**src/rtl/calc_serializer.sv**
```systemverilog
// Parallel-to-serial framer for the calc aggregator's calc_in line.
// A one-word hold register decouples the ALU handshake from frames: start bit 1, then data MSB-first.
module calc_serializer #(
  parameter int alu_width  = 12,
  parameter int cnt_width  = 4,
  parameter int gap_cycles = 1
) (
  input  logic                 clk,
  input  logic                 rst,
  input  logic                 calc_en,
  input  logic [alu_width-1:0] alu_in,
  input  logic                 alu_in_valid,
  output logic                 alu_in_ready,
  output logic                 calc_out,
  output logic                 calc_out_valid,
  output logic                 calc_frame_done,
  output logic                 busy
);
  localparam int                   GAP_W    = (gap_cycles > 1) ? $clog2(gap_cycles) : 1;
  localparam logic [GAP_W-1:0]     GAP_LAST = GAP_W'((gap_cycles > 0) ? gap_cycles - 1 : 0);
  localparam logic [cnt_width-1:0] CNT_LAST = cnt_width'(alu_width - 1);
  localparam bit                   HAS_GAP  = (gap_cycles > 0);

  typedef enum logic [1:0] {IDLE, START, DATA, GAP} state_t;
  state_t state, state_nxt;

  logic [alu_width-1:0] hold_q, shift_q;
  logic                 hold_full;
  logic [cnt_width-1:0] cnt;
  logic [GAP_W-1:0]     gap_cnt;
  logic                 done_q;
  logic                 accept, drain, last_bit, gap_end;

  assign accept   = alu_in_valid & ~hold_full;
  assign last_bit = (state == DATA) && (cnt == '0);
  assign gap_end  = (state == GAP) && (gap_cnt == '0);
  // Hold drains whenever the FSM is about to enter START; accept and drain are
  // mutually exclusive since one needs hold empty and the other hold full.
  assign drain    = calc_en & hold_full & ((state == IDLE) | gap_end | (last_bit & ~HAS_GAP));

  always_ff @(posedge clk or posedge rst) begin
    if (rst)          state <= IDLE;
    else if (calc_en) state <= state_nxt;
  end

  always_comb begin
    state_nxt = state;
    case (state)
      IDLE:    if (hold_full) state_nxt = START;
      START:   state_nxt = DATA;
      DATA:    if (cnt == '0) state_nxt = HAS_GAP ? GAP : (hold_full ? START : IDLE);
      GAP:     if (gap_cnt == '0) state_nxt = hold_full ? START : IDLE;
      default: state_nxt = IDLE;
    endcase
  end

  always_ff @(posedge clk or posedge rst) begin
    if (rst) begin
      hold_q    <= '0;
      hold_full <= 1'b0;
      shift_q   <= '0;
      cnt       <= '0;
      gap_cnt   <= '0;
      done_q    <= 1'b0;
    end else begin
      if (accept) begin
        hold_q    <= alu_in;
        hold_full <= 1'b1;
      end else if (drain) begin
        hold_full <= 1'b0;
      end
      if (drain)                          shift_q <= hold_q;
      else if (calc_en && state == DATA)  shift_q <= shift_q << 1;
      // cnt reloads only in START and stops at zero, so it can never wrap
      if (calc_en && state == START)                    cnt <= CNT_LAST;
      else if (calc_en && state == DATA && cnt != '0)   cnt <= cnt - 1'b1;
      if (calc_en && last_bit)                          gap_cnt <= GAP_LAST;
      else if (calc_en && state == GAP && gap_cnt != '0) gap_cnt <= gap_cnt - 1'b1;
      done_q <= calc_en & last_bit;
    end
  end

  always_comb begin
    calc_out       = 1'b0;
    calc_out_valid = 1'b0;
    case (state)
      START: begin
        calc_out       = 1'b1;
        calc_out_valid = 1'b1;
      end
      DATA: begin
        calc_out       = shift_q[alu_width-1];
        calc_out_valid = 1'b1;
      end
      default: ;
    endcase
  end

  assign alu_in_ready    = ~hold_full;
  assign calc_frame_done = done_q;
  assign busy            = (state != IDLE) | hold_full;

endmodule

```
**config.mk**
```make
export PLATFORM = asap7
export DESIGN_NAME = calc_serializer
export DESIGN_NICKNAME = d
export VERILOG_FILES = /design/src/rtl/calc_serializer.sv
export SDC_FILE = /design/constraint.sdc
export NUM_CORES = 1
export LEC_CHECK = 0
export BUFFER_PORTS_ARGS = -buffer_cell BUFx2_ASAP7_75t_R
export CAP_MARGIN = 20
export CORE_ASPECT_RATIO = 1.75
export CORE_MARGIN = 2.5
export CORE_UTILIZATION = 52
export CORNER = WC
export CTS_CLUSTER_DIAMETER = 8
export CTS_CLUSTER_SIZE = 8
export DETAILED_ROUTE_END_ITERATION = 8
export GPL_TIMING_DRIVEN = 0
export PLACE_DENSITY = 0.77
export SLEW_MARGIN = 20
export SYNTH_ARGS = -nofsm -noshare
export SYNTH_HDL_FRONTEND = slang
export SYNTH_SLANG_ARGS = --single-unit
```
**constraint.sdc**
```tcl
# times in ps, capacitances in fF
create_clock -name clk -period 360 [get_ports clk]
set_clock_uncertainty 20 [all_clocks]
set_input_delay 72 -clock clk [delete_from_list [all_inputs] [get_ports clk]]
set_output_delay 72 -clock clk [all_outputs]
set_load 1 [all_outputs]
```
**asap7_excerpts/config.mk**
```make
# From asap7/config.mk (excerpt)
# A value set with ?= is a default, which the design's own settings replace.
export DONT_USE_CELLS          = *x1p*_ASAP7* *xp*_ASAP7*
export DONT_USE_CELLS          += SDF* ICG*
export IO_PLACER_H             ?= M4
export IO_PLACER_V             ?= M5
export PLACE_DENSITY ?= 0.60
export MIN_ROUTING_LAYER       ?= M2
export MIN_CLK_ROUTING_LAYER   ?= M4
export MAX_ROUTING_LAYER       ?= M7
```
**asap7_excerpts/tech.lef**
```lef
# From asap7/lef/asap7_tech_1x_201209.lef (excerpt)
LAYER M2
  TYPE ROUTING ;
  DIRECTION HORIZONTAL ;
  WIDTH 0.018 ;
  PITCH 0.045 0.036 ;
END M2
LAYER M3
  TYPE ROUTING ;
  DIRECTION VERTICAL ;
  PITCH 0.036 ;
  WIDTH 0.018 ;
END M3
LAYER M4
  TYPE ROUTING ;
  DIRECTION HORIZONTAL ;
  PITCH 0.048 ;
  WIDTH 0.024 ;
END M4
LAYER M5
  TYPE ROUTING ;
  DIRECTION VERTICAL ;
  PITCH 0.048 ;
  WIDTH 0.024 ;
END M5
LAYER M6
  TYPE ROUTING ;
  DIRECTION HORIZONTAL ;
  PITCH 0.064 ;
  WIDTH 0.032 ;
END M6
LAYER M7
  TYPE ROUTING ;
  DIRECTION VERTICAL ;
  PITCH 0.064 ;
  WIDTH 0.032 ;
  TYPE ROUTING ;
  DIRECTION VERTICAL ;
END M7
# From asap7/lef/asap7sc7p5t_28_R_1x_220121a.lef (excerpt)
SITE asap7sc7p5t
  CLASS CORE ;
  SIZE 0.054 BY 0.270 ;
END asap7sc7p5t
```
**asap7_excerpts/setRC.tcl**
```tcl
# From asap7/setRC.tcl (excerpt)
# kohm/um and fF/um, for estimates until the routed wires are extracted.
set_layer_rc -layer M2 -resistance 4.62311E-02 -capacitance 1.84542E-01
set_layer_rc -layer M3 -resistance 3.63251E-02 -capacitance 1.53955E-01
set_layer_rc -layer M4 -resistance 2.03083E-02 -capacitance 1.89434E-01
set_layer_rc -layer M5 -resistance 1.93005E-02 -capacitance 1.71593E-01
set_layer_rc -layer M6 -resistance 1.18619E-02 -capacitance 1.76146E-01
set_layer_rc -layer M7 -resistance 1.25311E-02 -capacitance 1.47030E-01
set_wire_rc -signal -resistance 3.23151E-02 -capacitance 1.73323E-01
set_wire_rc -clock -resistance 5.13971E-02 -capacitance 1.44549E-01
```
**asap7_excerpts/cells.lib**
```liberty
/* An excerpt, not the whole library; the values are those that the flow read. Cells: for some kinds
   of gate, the type with the most instances after synthesis of run 1. Some cells of the worst setup
   path after synthesis of run 1 are included. Delay tables are given for some arcs of that path.
   The other tables are samples, cut to their first index points. All files have the units and
   conditions of the first. Everything else is left out. */
/* asap7/lib/NLDM/asap7sc7p5t_AO_RVT_SS_nldm_211120.lib.gz */
library (asap7sc7p5t_AO_RVT_SS_nldm_211120) {
  delay_model : table_lookup;
  capacitive_load_unit (1,ff);
  leakage_power_unit : "1pW";
  time_unit : "1ps";
  voltage_unit : "1V";
  nom_temperature : 100;
  nom_voltage : 0.63;
  operating_conditions (PVT_0P63V_100C) {
    process : 1;
    temperature : 100;
    voltage : 0.63;
  }
  power_lut_template (power_template_7x7_x1) {
    variable_1 : input_transition_time;
    variable_2 : total_output_net_capacitance;
  }
  cell (AO222x2_ASAP7_75t_R) {
    area : 0.17496;
    leakage_power () {
      value : 2685.17;
    }
    pin (Y) {
      direction : output;
      function : "(A1 * A2) + (B1 * B2) + (C1 * C2)";
      internal_power () {
        related_pin : "C2";
        when : "(!A1 * !A2 * !B1 * !B2 * C1)";
        rise_power (power_template_7x7_x1) {
          index_1 ("5, 10");
          index_2 ("1.44, 2.88");
          values ( \
            "0.136558, 0.141314", \
            "0.135495, 0.140337" \
          );
        }
      }
    }
    pin (A1) {
      direction : input;
      capacitance : 0.505873;
    }
    pin (A2) {
      direction : input;
      capacitance : 0.476042;
    }
    pin (B1) {
      direction : input;
      capacitance : 0.502801;
    }
    pin (B2) {
      direction : input;
      capacitance : 0.460242;
    }
    pin (C1) {
      direction : input;
      capacitance : 0.547447;
    }
    pin (C2) {
      direction : input;
      capacitance : 0.504078;
    }
  }
}
/* asap7/lib/NLDM/asap7sc7p5t_INVBUF_RVT_SS_nldm_220122.lib.gz */
library (asap7sc7p5t_INVBUF_RVT_SS_nldm_211120) {
  lu_table_template (delay_template_7x7_x1) {
    variable_1 : input_net_transition;
    variable_2 : total_output_net_capacitance;
  }
  cell (BUFx6f_ASAP7_75t_R) {
    area : 0.1458;
    pin (Y) {
      direction : output;
      function : "A";
      timing () {
        related_pin : "A";
        timing_sense : positive_unate;
        timing_type : combinational;
        cell_fall (delay_template_7x7_x1) {
          index_1 ("5, 10, 20, 40, 80, 160, 320");
          index_2 ("2.88, 5.76, 11.52, 23.04, 46.08, 92.16, 184.32");
          values ( \
            "23.4347, 26.8166, 32.4494, 42.4492, 61.4884, 99.0754, 174.014", \
            "25.3251, 28.6431, 34.2268, 44.2316, 63.2571, 100.827, 175.808", \
            "28.8082, 32.1925, 37.8381, 47.8333, 66.8814, 104.484, 179.415", \
            "35.6888, 39.0962, 44.7122, 54.6717, 73.7153, 111.175, 186.126", \
            "45.8207, 49.4843, 55.4354, 65.6246, 84.6795, 122.125, 197.015", \
            "59.1864, 63.2342, 69.599, 80.1976, 99.4632, 136.81, 211.456", \
            "76.2117, 80.7925, 87.8708, 99.0524, 118.571, 156.154, 230.7" \
          );
        }
      }
    }
    pin (A) {
      direction : input;
      capacitance : 1.11924;
    }
  }
  cell (INVx1_ASAP7_75t_R) {
    area : 0.04374;
    leakage_power () {
      value : 707.158;
    }
    pin (Y) {
      direction : output;
      function : "!A";
    }
    pin (A) {
      direction : input;
      capacitance : 0.578766;
    }
  }
}
/* asap7/lib/NLDM/asap7sc7p5t_OA_RVT_SS_nldm_211120.lib.gz */
library (asap7sc7p5t_OA_RVT_SS_nldm_211120) {
  cell (OA21x2_ASAP7_75t_R) {
    area : 0.10206;
    leakage_power () {
      value : 2495.68;
    }
    pin (Y) {
      direction : output;
      function : "(A1 * B) + (A2 * B)";
    }
    pin (A1) {
      direction : input;
      capacitance : 0.513005;
    }
    pin (A2) {
      direction : input;
      capacitance : 0.542924;
    }
    pin (B) {
      direction : input;
      capacitance : 0.531608;
    }
  }
}
/* asap7/lib/NLDM/asap7sc7p5t_SEQ_RVT_SS_nldm_220123.lib */
library (asap7sc7p5t_SEQ_RVT_SS_nldm_220123) {
  lu_table_template (delay_template_7x7) {
    variable_1 : input_net_transition;
    variable_2 : total_output_net_capacitance;
  }
  power_lut_template (passive_power_template_7x1) {
    variable_1 : input_transition_time;
  }
  cell (DFFASRHQNx1_ASAP7_75t_R) {
    area : 0.37908;
    leakage_power () {
      value : 4004.39;
    }
    pin (QN) {
      direction : output;
      function : "IQN";
      timing () {
        related_pin : "CLK";
        timing_sense : non_unate;
        timing_type : rising_edge;
        cell_fall (delay_template_7x7) {
          index_1 ("5, 10, 20, 40, 80, 160, 320");
          index_2 ("0.72, 1.44, 2.88, 5.76, 11.52, 23.04, 46.08");
          values ( \
            "80.3453, 89.6984, 103.894, 124.444, 157.11, 215.258, 327.35", \
            "82.1774, 91.5516, 105.75, 126.286, 158.988, 217.08, 329.112", \
            "85.879, 95.2297, 109.433, 129.978, 162.66, 220.817, 332.963", \
            "92.7843, 102.134, 116.347, 136.878, 169.595, 227.733, 339.94", \
            "103.8, 113.186, 127.4, 147.952, 180.674, 238.76, 350.848", \
            "119.48, 128.851, 143.06, 163.615, 196.357, 254.443, 366.515", \
            "141.763, 151.05, 165.217, 185.76, 218.484, 276.574, 388.898" \
          );
        }
      }
    }
    pin (CLK) {
      direction : input;
      capacitance : 0.433982;
      internal_power () {
        when : "(!D * !RESETN * !SETN * !QN)";
        rise_power (passive_power_template_7x1) {
          index_1 ("5, 10");
          values ( \
            "0.212268, 0.210696" \
          );
        }
      }
    }
    pin (D) {
      direction : input;
      capacitance : 0.527811;
    }
    pin (RESETN) {
      direction : input;
      capacitance : 0.704025;
    }
    pin (SETN) {
      direction : input;
      capacitance : 1.02641;
    }
    ff (IQN,IQNN) {
      clear : "!SETN";
      clocked_on : "CLK";
      next_state : "!D";
      preset : "!RESETN";
    }
  }
}
/* asap7/lib/NLDM/asap7sc7p5t_SIMPLE_RVT_SS_nldm_211120.lib.gz */
library (asap7sc7p5t_SIMPLE_RVT_SS_nldm_211120) {
  lu_table_template (delay_template_7x7_x1) {
    variable_1 : input_net_transition;
    variable_2 : total_output_net_capacitance;
  }
  cell (NAND2x1_ASAP7_75t_R) {
    area : 0.08748;
    leakage_power () {
      value : 1019.9;
    }
    pin (Y) {
      direction : output;
      function : "(!A) + (!B)";
      timing () {
        related_pin : "B";
        timing_sense : negative_unate;
        timing_type : combinational;
        cell_fall (delay_template_7x7_x1) {
          index_1 ("5, 10, 20, 40, 80, 160, 320");
          index_2 ("0.72, 1.44, 2.88, 5.76, 11.52, 23.04, 46.08");
          values ( \
            "9.04854, 12.295, 18.7377, 31.3295, 56.5121, 106.926, 207.685", \
            "10.6959, 13.9157, 20.2713, 32.9274, 58.1465, 108.504, 209.284", \
            "13.6523, 17.3212, 23.6727, 36.3268, 61.5266, 111.892, 212.49", \
            "17.6222, 22.6604, 30.5918, 43.5317, 68.4885, 118.522, 219.377", \
            "22.5577, 29.4689, 40.4363, 56.6554, 82.4762, 132.469, 232.882", \
            "28.3729, 38.0318, 53.0942, 75.6394, 108.877, 159.779, 261.03", \
            "34.65, 47.8183, 68.7592, 99.8869, 144.873, 213.552, 318.866" \
          );
        }
      }
    }
    pin (A) {
      direction : input;
      capacitance : 0.924899;
    }
    pin (B) {
      direction : input;
      capacitance : 0.924444;
    }
  }
}
```
# == Use of the excerpt's cells after synthesis of run 1 ==
# synth_cell_usage
cell,count,area_um2
DFFASRHQNx1,33,12.510
INVx1,32,1.400
NAND2x1,16,1.400
OA21x2,13,1.327
AO222x2,11,1.925
BUFx6f,4,0.583
types not in the excerpt (23),48,4.913
all cells,157,24.057

# == Worst setup path after synthesis of run 1, arc by arc ==
# No wires, ideal clock.
# synth_path_start
path_type,register to register
launch_clk_at_ps,0.0
# synth_arcs
cell,arc,edges,input_slew_ps,fanout,output_load_fF,arc_delay_ps
DFFASRHQNx1,CLK to QN,rise to fall,0.0,5,3.74,108.2
BUFx6f,A to Y,fall to fall,68.1,10,6.70,47.4
NAND2x2,B to Y,fall to rise,20.7,2,1.29,17.4
NAND2x1,B to Y,rise to fall,20.9,1,0.53,12.8
AO21x1,A2 to Y,fall to fall,17.6,2,1.62,37.6
BUFx6f,A to Y,fall to fall,23.8,10,5.03,32.7
AO222x2,B1 to Y,fall to fall,15.9,1,0.52,61.3
# synth_path_end
arrival_ps,317.3
t_required_ps,326.2
setup_slack_ps,8.9

==> metrics.yaml, run 1 <==
postRouteAntennaNets: 0
drc: 0
hold_slack_ps: 4.83
synthTopCellsByArea: "DFFASRHQNx1, AO222x2, INVx1, NAND2x1, OA21x2"
drtPass1Iterations: 2
violations: "setup timing"
power_density_nw_per_um2: 13500
hold_violations: 0
rsz0062_at_grt: "true"
clk_pin_slew_ps: 52
htreeDepth: 2
cts.sinks: 33
r2r_start: "state[1]"
slew_headroom_pct: 69.5
wl_per_cell_um: 1.57
worst_slew_pin_slew_ps: 97.5
setup_viol: 20
p_leak_nw: 291
place_congestion: 0.484
hold_class: "in2async"
ys_ff_latch: 33
synthDistinctLibCells: 29
critical_path_class: "reg2out"
cts_inserted_buffers: 5
max_freq_mhz: 2420
crit_required_ps: 268
yosysWarningCount: 1
dpl.hpwl_um: 359
place_area_um2: 29.0
die_x_um: 10.1
ios: 21
status: "complete, but fails checks"
endpoint_kind: "output pin"
syn_area_um2: 24.1
crit_fanout: 5
global_route.usage.total_pct: 4.18
power_w: 0.000433
arrival_ps: 322
final_common_cell: "BUFx2"
yosys.area.top_type: "DFFASRHQNx1"
drt-initial-drc-count: 43
finalMaxSlewViolations: 0
grt_pass1_vias: 1747
nNetsFinal: 255
numPortBuffers: 19
synth.top_cell.area_share_pct: 52.0
most-common-layout-cells: "BUFx2, DFFASRHQNx1, TIEHIx1"
startpoint: "state[1]"
tritoncts: "done"
routed_wl_um: 476
grt_max_degree: 15
final_area_um2: 32.1
vias_per_cell: 5.48
layout_min_cycle_time_ps: 414
n_antenna_cell: 0
core-area_um2: 43.9
yosysSeqAreaShare_pct: 52.0
fin_crit_sh_pct: 115
postSynthAreaPerCell_um2: 0.153
grt_pass1_wl_um: 767
netlist_instances: 157
ir_drop_v: 0.00589
area_delta_synth_final_pct: 33.3
cts-root-buf: "BUFx2"
gr-total-overflow: 0
clock_path_buffers: 2
drive_gt1_share_pct: 42.1
start_util_pct: 54.9
fin_ws_ps: -53.9
via_count: 1665
clk_latency_ps: 79
num_rows: 32
cap_violations: 0
die_y_um: 14.0
die_area_um2: 142
startpoint_type: "flop"
## repair_timing
action                                  CTS  global route
hold buffers                             11             2
resized for setup                         7            13
pin swaps                                 1             1
cloned                                    0             1
endpoints found under the hold margin    19             2
setup buffers                             4             5
endpoints found under the setup margin   26            31
## area by class of cell
type	count	area, um^2
Sequential cell	33	12.5
Fill cell	231	11.8
Multi-Input combinational cell	79	9.07
Timing Repair Buffer	44	3.57
Tap cell	64	1.87
Inverter	34	1.57
Tie cell	33	1.44
Buffer	9	1.17
Clock buffer	7	0.773
Clock inverter	1	0.0875
## metrics by stage
step / utilization, % / instances / worst slack [ps] / setup TNS [ps]
3_5_place_dp: 66.2 / 274 / -8.06 / -96.5
4_1_cts: 70.9 / 297 / -61.8 / -664
5_1_grt: 73.1 / 304 / -65.1 / -788
3_3_place_gp: 65.5 / 272 / -6.11 / -61.2
6_report: 73.1 / 304 / -53.9 / -632
2_1_floorplan: - / 189 / 8.93 / 0
## power by group
group / total, W / internal, W / switching (W) / leakage (nW)
clock network: 0.0000606 / 0.0000304 / 0.0000301 / 14.6
logic: 0.000208 / 0.000118 / 0.0000901 / 196
registers: 0.000164 / 0.000138 / 0.0000260 / 80.4
## flip-flops by register name, indices dropped and copies added, names as in the netlist
name / count
gap_cnt: 1
calc_frame_done: 1
cnt: 4
hold_full: 1
shift_q: 12
state: 2
hold_q: 12
## worst paths after layout
path	depth (start not counted)	endpoint	slack (ps)
setup / recovery	3	calc_out_valid	-54
hold / removal	3	shift_q[1]	5
setup reg to reg	7	shift_q[7]	-44
hold reg to reg	1	gap_cnt	75
max in group asynchronous	4	hold_q[7]	228
min in group clk	3	state[0]	6
## cells by family after synthesis
kind of cell,Yosys count,share of synthesized area (%)
AOI/OAI and AO/OA,38,19.9
xor gates and xnor gates,1,0.667
buffers and inverters,44,10.9
DFF,33,52.0
other,1,0.182
and+or+nand+nor,40,16.3
## worst max-delay path, stage by stage, from the launching register on
cell         delay [ps]
DFFASRHQNx1         125
BUFx6f               44
XOR2x2               48
BUFx3                25
## cell usage after synthesis
library cell  instances
DFFASRHQNx1          33
INVx1                32
INVx2                 1
AO32x1                1
TIEHIx1               1
AND2x2                2
AO222x2              11
OA211x2               1
NOR3x1                1
AOI21x1               2
NAND2x1              16
NOR2x1                2
INVx4                 1
NAND2x2               1
OR2x2                 2
OAI21x1               2
BUFx3                 4
OR5x1                 1
XOR2x2                1
OA21x2               13
AND4x1                2
AND5x2                1
OR4x1                 2
BUFx6f                4
BUFx2                 2
OR3x1                 3
AO21x1                7
AO211x2               1
AND3x1                7
## metal layers
| layer | global-route usage (%) | wire, um | vias to the layer above |
|---|---|---|---|
| M7 | 0 | 0 | - |
| M6 | 0 | 0 | 0 |
| M5 | 2.26 | 29 | 0 |
| M4 | 1.97 | 39 | 22 |
| M3 | 9.57 | 275 | 79 |
| M2 | 6.36 | 132 | 908 |
| M1 | - | - | 656 |
No activity file was read; power rests on OpenSTA's default activity.
==> run 2, diff against run 1 <==
--- a/config.mk
+++ b/config.mk
@@ -9,13 +9,13 @@
 export CAP_MARGIN = 20
 export CORE_ASPECT_RATIO = 1.75
 export CORE_MARGIN = 2.5
-export CORE_UTILIZATION = 52
+export CORE_UTILIZATION = 45
 export CORNER = WC
 export CTS_CLUSTER_DIAMETER = 8
 export CTS_CLUSTER_SIZE = 8
 export DETAILED_ROUTE_END_ITERATION = 8
 export GPL_TIMING_DRIVEN = 0
-export PLACE_DENSITY = 0.77
+export PLACE_DENSITY = 0.68
 export SLEW_MARGIN = 20
 export SYNTH_ARGS = -nofsm -noshare
 export SYNTH_HDL_FRONTEND = slang
==> run 2 against run 1 <==
Effect of this change:
- the run still ends with setup timing unresolved
- worst hold slack better by 7.2 ps
- clock power is 26% lower
- via count is 2.0% higher
- non-clock buffer count is 2 higher
- wire length is 1.1% lower
- sequential share of layout area hardly changed
- cell count is 2.6% higher
- maximum frequency is 2.7% higher
- core utilization is 11 points lower
- global-route usage is 0.35 points lower
- design area hardly changed
- critical path type unchanged
- critical endpoint is now calc_out
- largest cell class unchanged
- highest routed layer unchanged
==> metrics.yaml, run 2 (synthesis results as in run 1) <==
status: "complete, but fails checks"
violations: "setup timing"
cts-root-buf: "BUFx2"
num_rows: 35  # +9.4%
p_seq_share_pct: 38.5  # +0.6 points
startpoint_type: "flop"
max_stage_delay_ps: 109  # -16 ps
die_x_um: 10.5  # +3.8%
top_regs: "hold_q x12, shift_q x12, cnt x4"
slew_headroom_pct: 63.9  # -5.6 points
switchingPower_w: 0.000145  # -0.49%
finalMaxSlewViolations: 0  # unchanged
critPathSlowestCell: "DFFASRHQNx1"
global_route.usage.total_pct: 3.83  # -0.35 points
comb_power_share_pct: 50.8  # +2.7 points
critical_path_class: "reg2out"
fin_ws_ps: -42.9  # +11.0 ps
final_area_um2: 32.0  # about the same
routed_wl_um: 471  # -1.1%
numPortBuffers: 19  # unchanged
most-common-layout-cells: "BUFx2, DFFASRHQNx1, TIEHIx1"
rsz0062_at_grt: "true"
wl_per_cell_um: 1.51  # -3.6%
critPathTopFamily: "flip-flops"
fin_crit_sh_pct: 112  # -3.1 points
grt_pass1_vias: 1626  # -6.9%
grt_max_degree: 18  # +3
n_antenna_cell: 0  # unchanged
hold_violations: 0  # unchanged
drt-initial-drc-count: 19  # -56%
arrival_ps: 311  # -11 ps
gr-total-overflow: 0  # unchanged
cp_num_buf_inv: 2  # unchanged
nNetsFinal: 257  # +0.78%
power_frac_clock_pct: 10.6  # -3.4 points
core-area_um2: 51.5  # +18%
p_leak_nw: 286  # -1.8%
hold_slack_ps: 12.0  # +7.22 ps
seqCellArea_um2: 12.5  # unchanged
ir_drop_v: 0.00562  # -4.6%
place_area_um2: 29.1  # +0.30%
die_y_um: 14.7  # +4.8%
max_freq_mhz: 2480  # +2.7%
power_density_nw_per_um2: 13200  # -2.3%
cts.sinks: 33  # unchanged
cts_inserted_buffers: 5  # unchanged
place_congestion: 0.497  # +2.6%
cap_violations: 0  # unchanged
postRouteAntennaNets: 0  # unchanged
htreeDepth: 2  # unchanged
sw_frac_of_total_pct: 34.4  # +0.65 points
endpoint_kind: "output pin"
hold_class: "in2reg"
crit_chain: "BUFx6f -> AND3x1 -> AO21x1 -> BUFx3"
nFillCells: 272  # +18%
crit_fanout: 6  # +1
via_count: 1699  # +2.0%
layout_min_cycle_time_ps: 403  # -11.0 ps
worst_slew_pin_slew_ps: 115  # +17.9 ps
die_area_um2: 154  # +8.8%
grt_pass1_wl_um: 773  # +0.78%
final_common_cell: "BUFx2"
crit_required_ps: 268  # about the same
start_util_pct: 46.7  # -8.2 points
clk_pin_slew_ps: 47  # -5 ps
vias_per_cell: 5.45  # -0.57%
intPower_w: 0.000277  # -3.3%
dpl.hpwl_um: 347  # -3.1%
area_delta_synth_final_pct: 33.2  # about the same
drc: 0  # unchanged
clock_path_buffers: 2  # unchanged
setup_viol: 18  # -10%
ios: 21  # unchanged
drtPass1Iterations: 3  # +1
multiInputGateArea_um2: 8.97  # -1.1%
tritoncts: "done"
drive_gt1_share_pct: 42.6  # +0.48 points
clk_latency_ps: 77  # -2 ps
## run 2: cell count changes in the layout (fill, tap and decap cells not counted), sizes merged
| cell | change |
|---|---|
| BUF | +2 |
## run 2: path summary, 6_finish.rpt
check | start | endpoint | slack [ps] | cells past startpoint
max | state[0] | calc_out | -43 | 4
min | calc_en | state[0] | 12 | 3
max reg2reg | state[0] | shift_q[3] | -31 | 6
min reg2reg | gap_cnt | gap_cnt | 81 | 1
max in group asynchronous | rst | hold_q[10] | 192 | 4
min in group asynchronous | rst | shift_q[4] | 18 | 3
## run 2: repair_timing
| action | in CTS | in global routing |
|---|---|---|
| cloned | 1 | 0 |
| setup buffers | 8 | 4 |
| setup endpoints to repair | 29 | 20 |
| resized for setup | 13 | 7 |
| endpoints found under the hold margin | 23 | 5 |
| hold buffers | 8 | 5 |
| pin swaps | 3 | 3 |
## run 2: power groups by stage
stage,registers [W],logic (W),clock network (W)
floorplan,0.000164,0.000156,0
global placement,0.000167,0.000177,0
detailed placement,0.000167,0.000181,0
CTS,0.000163,0.000204,0.0000456
global route,0.000165,0.000226,0.0000479
finish,0.000163,0.000215,0.0000449
## run 2: final cells by class
cell class                 count  share of cell area [%]
sequential                    33                    39.0
timing repair buffer          46                    11.8
inverter                      34                    4.91
clock buffer                   7                    1.59
buffer                         9                    3.55
multi-input combinational     79                    28.0
tap                           70                    6.37
tie                           33                    4.50
clock inverter                 1                   0.273
## run 2: worst register-to-register path: stages (launching register included)
cell and delay, ps:
DFFASRHQNx1 109, BUFx2 41, BUFx2 36, OR3x1 54, AOI21x1 28, BUFx6f 37, AO222x2 39
## run 2: stage by stage
stage | power, W | utilization (%) | TNS, ps | setup WS, ps | std cells
global placement | 0.000344 | 56.0 | -170 | -16.0 | 278
detailed placement | 0.000348 | 56.5 | -163 | -11.3 | 279
finish | 0.000422 | 62.2 | -459 | -42.9 | 312
global route | 0.000439 | 62.2 | -575 | -53.5 | 312
floorplan | 0.000320 | - | 0 | 8.93 | 189
CTS | 0.000413 | 60.7 | -462 | -44.6 | 304
## run 2: per-layer routing
metal	wire [um]	global-route usage, %	vias to the layer above
M1	-	-	660
M2	148	6.99	940
M3	257	8.20	83
M4	43	1.90	16
M5	21	1.49	0
M6	0	0	0
M7	0	0	-
==> run 3, diff against run 2 <==
--- a/config.mk
+++ b/config.mk
@@ -7,7 +7,6 @@
 export LEC_CHECK = 0
 export BUFFER_PORTS_ARGS = -buffer_cell BUFx2_ASAP7_75t_R
 export CAP_MARGIN = 20
-export CORE_ASPECT_RATIO = 1.75
 export CORE_MARGIN = 2.5
 export CORE_UTILIZATION = 45
 export CORNER = WC
==> run 3 against run 2 <==
Effect of this change:
- the run still ends with setup timing unresolved
- power up 0.80%
- sequential power about the same
- worst hold slack better by 0.48 ps
- critical path depth down 1
- first-iteration DRC count up 63%
- non-clock buffer count up 1
- largest cell class unchanged
==> metrics.yaml, run 3 (synthesis results as in run 1) <==
status: "complete, but fails checks"
violations: "setup timing"
startpoint_type: "flop"
cts-root-buf: "BUFx2"
top_regs: "hold_q x12, shift_q x12, cnt x4"
whs_path_depth: 3  # unchanged
drtPass1Iterations: 2  # -1
rr_worst_depth: 7  # +1
htreeDepth: 2  # unchanged
arrival_ps: 317  # +6 ps
grt_max_degree: 18  # unchanged
hold_end: "state[0]"
setup_viol: 19  # +1
slew_headroom_pct: 71.2  # +7.3 points
rsz0062_at_grt: "true"
fin_ws_ps: -48.9  # -5.98 ps
rr_endpoint: "shift_q[5]"
fin_crit_sh_pct: 114  # +1.7 points
r2r_start: "state[1]"
hold_violations: 0  # unchanged
hold_class: "in2reg"
most-common-layout-cells: "BUFx2, DFFASRHQNx1, TIEHIx1"
start_util_pct: 47.4  # +0.68 points
worst_slew_pin_slew_ps: 92.2  # -23.2 ps
crit_required_ps: 268  # about the same
num_rows: 26  # -26%
postRouteAntennaNets: 0  # unchanged
rrSetupSlack_ps: -45  # -15 ps
holdCritStartpoint: "calc_en"
cap_violations: 0  # unchanged
global_route.usage.total_pct: 3.65  # -0.18 points
cts.sinks: 33  # unchanged
endpoint_kind: "output pin"
via_count: 1664  # -2.1%
setup_tns_ps: -671  # -212 ps
fin_cells: 295  # -5.4%
die_area_um2: 152  # -1.9%
final_common_cell: "BUFx2"
drt-initial-drc-count: 31  # +12
clock_path_buffers: 2  # unchanged
gr-total-overflow: 0  # unchanged
dpl.hpwl_um: 338  # -2.6%
finalMaxSlewViolations: 0  # unchanged
tritoncts: "done"
die_y_um: 12.3  # -16%
area_delta_synth_final_pct: 32.2
clk_pin_slew_ps: 47  # about the same
ir_drop_v: 0.00265  # -53%
place_congestion: 0.529  # +6.4%
wl_per_cell_um: 1.55  # +2.6%
dp.cells: 262  # -6.1%
routed_wl_um: 457  # -3.0%
critical_path_class: "reg2out"
grt_pass1_wl_um: 714  # -7.6%
grt_pass1_vias: 1518  # -6.6%
p_leak_nw: 292  # +2.2%
nFillCells: 254  # -6.6%
cts_inserted_buffers: 5  # unchanged
core-area_um2: 50.8  # -1.4%
clk_latency_ps: 76  # about the same
drive_gt1_share_pct: 42.8  # +0.24 points
drc: 0  # unchanged
numPortBuffers: 19  # unchanged
power_density_nw_per_um2: 13400  # +1.6%
ios: 21  # unchanged
vias_per_cell: 5.64  # +3.6%
die_x_um: 12.3  # +17%
n_antenna_cell: 0  # unchanged
layout_min_cycle_time_ps: 409  # +5.98 ps
max_freq_mhz: 2450  # -1.5%
nNetsFinal: 258  # +0.39%
crit_fanout: 5  # -1
## run 3: metrics by stage
| stage | util, % | area [um^2] | total power, W | hold slack [ps] | worst slack, ps |
|---|---|---|---|---|---|
| 3_5_place_dp | 56.5 | 28.7 | 0.000348 | 66.6 | -11.1 |
| 4_1_cts | 60.7 | 30.9 | 0.000414 | 0.197 | -52.0 |
| 3_3_place_gp | 55.8 | 28.4 | 0.000343 | 80.5 | -7.85 |
| 2_1_floorplan | - | 25.5 | 0.000320 | 66.8 | 8.93 |
| 6_report | 62.6 | 31.8 | 0.000426 | 12.5 | -48.9 |
| 5_1_grt | 62.6 | 31.8 | 0.000442 | 7.02 | -60.6 |
## run 3: critical path, stage by stage (launching register included)
cell,delay [ps]
DFFASRHQNx1,125
BUFx6f,44
XOR2x2,48
BUFx3,24
## run 3: layout make-up
type	instances	area (um^2)	share of cell area [%]
multi-input cells	79	9.01	28.3
clock buffers	7	0.612	1.93
plain buffers	9	1.15	3.62
inverters	34	1.60	5.04
flip-flops and latches	33	12.5	39.3
well taps	52	1.52	4.77
repair buffers	47	3.88	12.2
clock inverters	1	0.0729	0.229
tie cells	33	1.44	4.54
## run 3: how the worst max path moves through the flow
stage | start | end | slack, ps | cells past startpoint
final | state[1] | calc_out_valid | -49 | 3
after global routing | state[1] | calc_out_valid | -61 | 3
after CTS | state[1] | calc_out_valid | -52 | 3
after detailed placement | state[1] | shift_q[5] | -11 | 6
after global placement | gap_cnt | shift_q[3] | -8 | 5
after floorplan | state[1] | shift_q[10] | 9 | 6
## run 3: routing by layer
layer,global-route usage [%],routed length (um),up-vias
M7,0,0,-
M6,0,0,0
M5,1.27,19,0
M4,2.41,57,18
M3,6.49,210,80
M2,7.79,170,904
M1,-,-,662
## run 3: power by group
| part | total, W | switching (W) | internal (W) |
|---|---|---|---|
| Combinational | 0.000213 | 0.0000905 | 0.000122 |
| Sequential | 0.000164 | 0.0000258 | 0.000138 |
| Clock | 0.0000492 | 0.0000278 | 0.0000214 |
## run 3: timing repair
item                                    CTS  global route
pin swaps                                 1             4
setup buffers                             7             5
gates resized for setup                  11            14
endpoints found under the setup margin   29            20
hold buffers                              8             6
cloned                                    0             1
endpoints found under the hold margin    13            11
